**src/rtl/pipe_stage_skid.sv**
```systemverilog
// Valid/ready pipeline register with a 2-entry skid buffer, flush and bubble-gated control.
// Optional PIPE_STAGE_STATS_EN adds stall_cnt/beat_cnt performance counters.
module pipe_stage_skid #(
   parameter int                DATA_W   = 32,
   parameter int                CTRL_W   = 7,
   parameter logic [CTRL_W-1:0] CTRL_RST = '0
) (
   input  logic              clk,
   input  logic              rst,
   input  logic              flush,
   input  logic              in_valid,
   output logic              in_ready,
   input  logic [DATA_W-1:0] in_data,
   input  logic [CTRL_W-1:0] in_ctrl,
   output logic              out_valid,
   input  logic              out_ready,
   output logic [DATA_W-1:0] out_data,
   output logic [CTRL_W-1:0] out_ctrl,
`ifdef PIPE_STAGE_STATS_EN
   output logic [31:0]       stall_cnt,
   output logic [31:0]       beat_cnt,
`endif
   output logic [1:0]        occupancy
);

   // Encoding equals the number of held entries.
   typedef enum logic [1:0] {
      S_EMPTY = 2'd0,
      S_ONE   = 2'd1,
      S_FULL  = 2'd2
   } state_t;

   state_t            r_state, w_nxt;
   logic [DATA_W-1:0] r_main_data, r_skid_data;
   logic [CTRL_W-1:0] r_main_ctrl, r_skid_ctrl;
   logic              w_in_fire, w_out_fire;
   logic              w_ld_main_in, w_ld_main_skid, w_ld_skid;

   assign in_ready   = (r_state != S_FULL);
   assign out_valid  = (r_state != S_EMPTY);
   assign w_in_fire  = in_valid & in_ready;
   assign w_out_fire = out_valid & out_ready;

   always_comb begin
      w_nxt          = r_state;
      w_ld_main_in   = 1'b0;
      w_ld_main_skid = 1'b0;
      w_ld_skid      = 1'b0;
      if (flush) begin
         w_nxt = S_EMPTY;
      end else begin
         case (r_state)
            S_EMPTY: if (w_in_fire) begin
               w_ld_main_in = 1'b1;
               w_nxt        = S_ONE;
            end
            S_ONE: begin
               if (w_in_fire && w_out_fire) begin
                  w_ld_main_in = 1'b1;
               end else if (w_in_fire) begin
                  w_ld_skid = 1'b1;
                  w_nxt     = S_FULL;
               end else if (w_out_fire) begin
                  w_nxt = S_EMPTY;
               end
            end
            S_FULL: if (w_out_fire) begin
               w_ld_main_skid = 1'b1;
               w_nxt          = S_ONE;
            end
            default: w_nxt = S_EMPTY;
         endcase
      end
   end

   always_ff @(posedge clk or negedge rst) begin
      if (!rst) r_state <= S_EMPTY;
      else      r_state <= w_nxt;
   end

   always_ff @(posedge clk or negedge rst) begin
      if (!rst) begin
         r_main_data <= '0;
         r_main_ctrl <= '0;
         r_skid_data <= '0;
         r_skid_ctrl <= '0;
      end else begin
         if (w_ld_main_in) begin
            r_main_data <= in_data;
            r_main_ctrl <= in_ctrl;
         end else if (w_ld_main_skid) begin
            r_main_data <= r_skid_data;
            r_main_ctrl <= r_skid_ctrl;
         end
         if (w_ld_skid) begin
            r_skid_data <= in_data;
            r_skid_ctrl <= in_ctrl;
         end
      end
   end

   // Bubbles must never leak stale control strobes downstream.
   assign out_data  = r_main_data;
   assign out_ctrl  = out_valid ? r_main_ctrl : CTRL_RST;
   assign occupancy = r_state;

`ifdef PIPE_STAGE_STATS_EN
   always_ff @(posedge clk or negedge rst) begin
      if (!rst) begin
         stall_cnt <= '0;
         beat_cnt  <= '0;
      end else begin
         if (out_valid && !out_ready) stall_cnt <= stall_cnt + 32'd1;
         if (w_out_fire)              beat_cnt  <= beat_cnt + 32'd1;
      end
   end
`endif

endmodule

```
**config.mk**
```make
export PLATFORM = asap7
export DESIGN_NAME = pipe_stage_skid
export DESIGN_NICKNAME = d
export VERILOG_FILES = /design/src/rtl/pipe_stage_skid.sv
export SDC_FILE = /design/constraint.sdc
export NUM_CORES = 1
export LEC_CHECK = 0
export ABC_AREA = 0
export CAP_MARGIN = 30
export CORE_ASPECT_RATIO = 1.5
export CORE_MARGIN = 0.5
export CORE_UTILIZATION = 63
export CORNER = TC
export DETAILED_ROUTE_END_ITERATION = 6
export DONT_BUFFER_PORTS = 1
export PLACE_DENSITY = 0.78
export SLEW_MARGIN = 40
export SYNTH_ARGS = -nofsm -noshare
export SYNTH_HDL_FRONTEND = slang
export SYNTH_SLANG_ARGS = --single-unit
```
**constraint.sdc**
```tcl
# times in ps, capacitances in fF
create_clock -name clk -period 300 [get_ports clk]
set_input_delay 15 -clock clk [delete_from_list [all_inputs] [get_ports clk]]
set_output_delay 15 -clock clk [all_outputs]
set_load 5 [all_outputs]
```
==> flow_metrics.tcl <==
set metrics [dict create \
    ys_types 21 \
    min_path_cells 3 \
    first_iter_violations 123 \
    avgSynthCellArea_um2 0.160 \
    die_area_um2 104 \
    die_h_um 12.2 \
    ir_drop_v 0.00493 \
    cp-end-kind "flip-flop" \
    cts_made_buffers 9 \
    stdcell_count 664 \
    clk_latency_ps 63 \
    design.core.area_um2 81.9 \
    timing_worst_setup_path_type "reg -> reg" \
    grt_pass1_wl_mm 1.61 \
    synth_warnings 1 \
    reg2reg_slack_ps 17 \
    cp_cell_sequence "NOR2x1 > AND4x1 > BUFx6f > NOR2x1 > AO21x1 > BUFx2" \
    cp.required_ps 358 \
    synth_area_leader_cell "DFFASRHQNx1" \
    holdCritStartpoint "out_ready" \
    hold_path_class "in -> reg" \
    initial_core_util 0.646 \
    vias 4161 \
    holdPathEnd "out_data[4]" \
    worstSetupPathDepth 6 \
    overflow 0 \
    cts.sinks 80 \
    insertedDiodeCount 0 \
    critPathMaxFanout 52 \
    drive_above_1_share 0.345 \
    nFillCells 281 \
    dominantRegCellSynth "DFFASRHQNx1" \
    grt_pass1_vias 3611 \
    gp_congestion 0.574 \
    rr_worst_depth 6 \
    fin_setup_tns_ps 0 \
    dr_wl_m3_um 589 \
    area_growth_pct 36.2 \
    firstDrtPassIters 6 \
    synth-seq-cells 80 \
    grt.total_usage 0.124 \
    wl_m2_um 318 \
    topRoutingLayerUsed "M5" \
    wire_per_inst_um 1.68 \
    synth_cells 330 \
    r2r-end "r_skid_data[5]" \
    rr_startpoint "occupancy[0]" \
    path_clk_slew_ps 23 \
    num_rows 41 \
    setup_viol 0 \
    cpMaxStageDelayCell "DFFASRHQNx1" \
    detail-route-antenna-nets 0 \
    io_pins 87 \
    port_buffers 0 \
    synthTopCellsByCount "NOR2x1 (86), DFFASRHQNx1 (80), INVx1 (43)" \
    yosysTopAreaCellShare 0.573 \
    leakage_nw 43.3 \
    clockBufferDepth 2 \
    fin_nets 621 \
    status "completed" \
    drcViolationCount 0 \
    finalPower_uw 937 \
    worst-slew-pin-transition_ps 136 \
    timing.slew.headroom 0.576 \
    dp.cells 477 \
    die_w_um 8.48 \
    final_area_um2 72.0 \
    place_area_um2 57.4 \
    dpl.hpwl_um 605 \
    worst-path-buf-inv 2 \
    wl_m4_um 164 \
    crit_path_frequent_cell "NOR2x1" \
    power_density_nw_per_um2 13000 \
    max_freq_mhz 3530 \
    cap_violations 0 \
    synth_most_common_cell "NOR2x1" \
    finalHoldViolations 0 \
    fin_crit_ps 283 \
    async_flop_share 1.00 \
    wl_mm 1.12 \
    cpLargestDelayFamily "simple AND/OR/NAND/NOR gates" \
    drt-vias-per-instance 6.27 \
    synthesis.area_um2 52.9 \
    slowest_delay_ps 81 \
    root_buffer "BUFx4" \
    cts_tree "done" \
    htree_levels 3 \
    skew_ps 3.66 \
    yosysSeqAreaShare 0.573 \
    grt_max_degree 81 \
    drv_slew 0 \
    startpoint_type "flip-flop" \
    rsz0062_at_grt "no" \
    period_share 0.944 \
    critPathArrivalTime_ps 342 \
    synthTopCellsByArea "DFFASRHQNx1 (57%), NOR2x1 (14%), AO221x1 (10%), AO21x1 (6.8%), INVx1 (3.6%)" \
]
## registers in the layout, indices dropped and copies added (netlist names)
signal	count
occupancy	2
out_data	32
r_skid_data	32
r_main_ctrl	7
r_skid_ctrl	7
## cells in the final DEF (no fill, tap or decap)
master / n
INVx3: 2
OA21x2: 2
OR3x1: 2
NOR3x1: 1
OAI21x1: 2
BUFx2: 168
BUFx6f: 2
AND4x1: 1
NAND2x1: 4
TIEHIx1: 80
AO221x1: 38
BUFx10: 2
AND2x2: 2
OR4x1: 1
AO21x1: 41
BUFx4: 9
DFFASRHQNx1: 80
NOR2x1: 86
INVx1: 43
AND5x1: 1
BUFx3: 10
BUFx8: 4
AND3x1: 1
## stage by stage
stage | utilization | hold slack (ps) | setup WS, ps
2_1_floorplan | - | -6.16 | 45.0
3_3_place_gp | 0.701 | -5.24 | 26.2
3_5_place_dp | 0.701 | -5.29 | 23.1
4_1_cts | 0.817 | -23.5 | 15.8
5_1_grt | 0.880 | 1.12 | 8.36
6_report | 0.880 | 2.25 | 16.9
## tightest hold or removal path, stage by stage
cell and delay [ps]:
AND5x1 38, AO21x1 18, OAI21x1 10
## area by class of cell
cell class	instances	area, um2	share of cell area
Clock buffer	15	1.82	0.0253
Clock inverter	1	0.0729	0.00101
Tie cell	80	3.50	0.0486
Inverter	44	1.95	0.0271
Sequential cell	80	30.3	0.421
Tap cell	82	2.39	0.0332
Timing Repair Buffer	180	13.6	0.189
Multi-Input combinational cell	182	18.4	0.255
## layer usage
metal | vias to the layer above | track usage
M3 | 433 | 0.255
M2 | 2155 | 0.276
M6 | 0 | 0
M4 | 64 | 0.0440
M7 | - | 0
M1 | 1509 | -
M5 | 0 | 0.0398
## worst max path at each step
stage / start / to / slack [ps]
final: occupancy[0] / r_skid_data[5] / 17
after detailed placement: occupancy[0] / out_data[31] / 23
after global placement: occupancy[0] / out_data[4] / 26
after global routing: occupancy[0] / r_skid_data[5] / 8
after CTS: occupancy[0] / r_skid_data[7] / 16
after floorplan: occupancy[0] / out_data[4] / 45
## report_power, final
group / internal (mW) / switching, mW / leakage [nW] / total, mW
sequential: 0.374 / 0.0557 / 13.8 / 0.430
combinational: 0.142 / 0.150 / 27.1 / 0.293
clock: 0.112 / 0.103 / 2.38 / 0.214
## cell families after synthesis
family,synth area share
simple gates,0.166
compound gates,0.181
flops,0.573
buf+inv,0.0791
other cells,0.000827
## repair_timing
item                                    in CTS  in global routing
hold endpoints to repair                   160                 66
hold buffers                               102                 66
setup buffers                                0                  3
endpoints found under the setup margin       0                 12
Power figures use the tool's default switching activity.
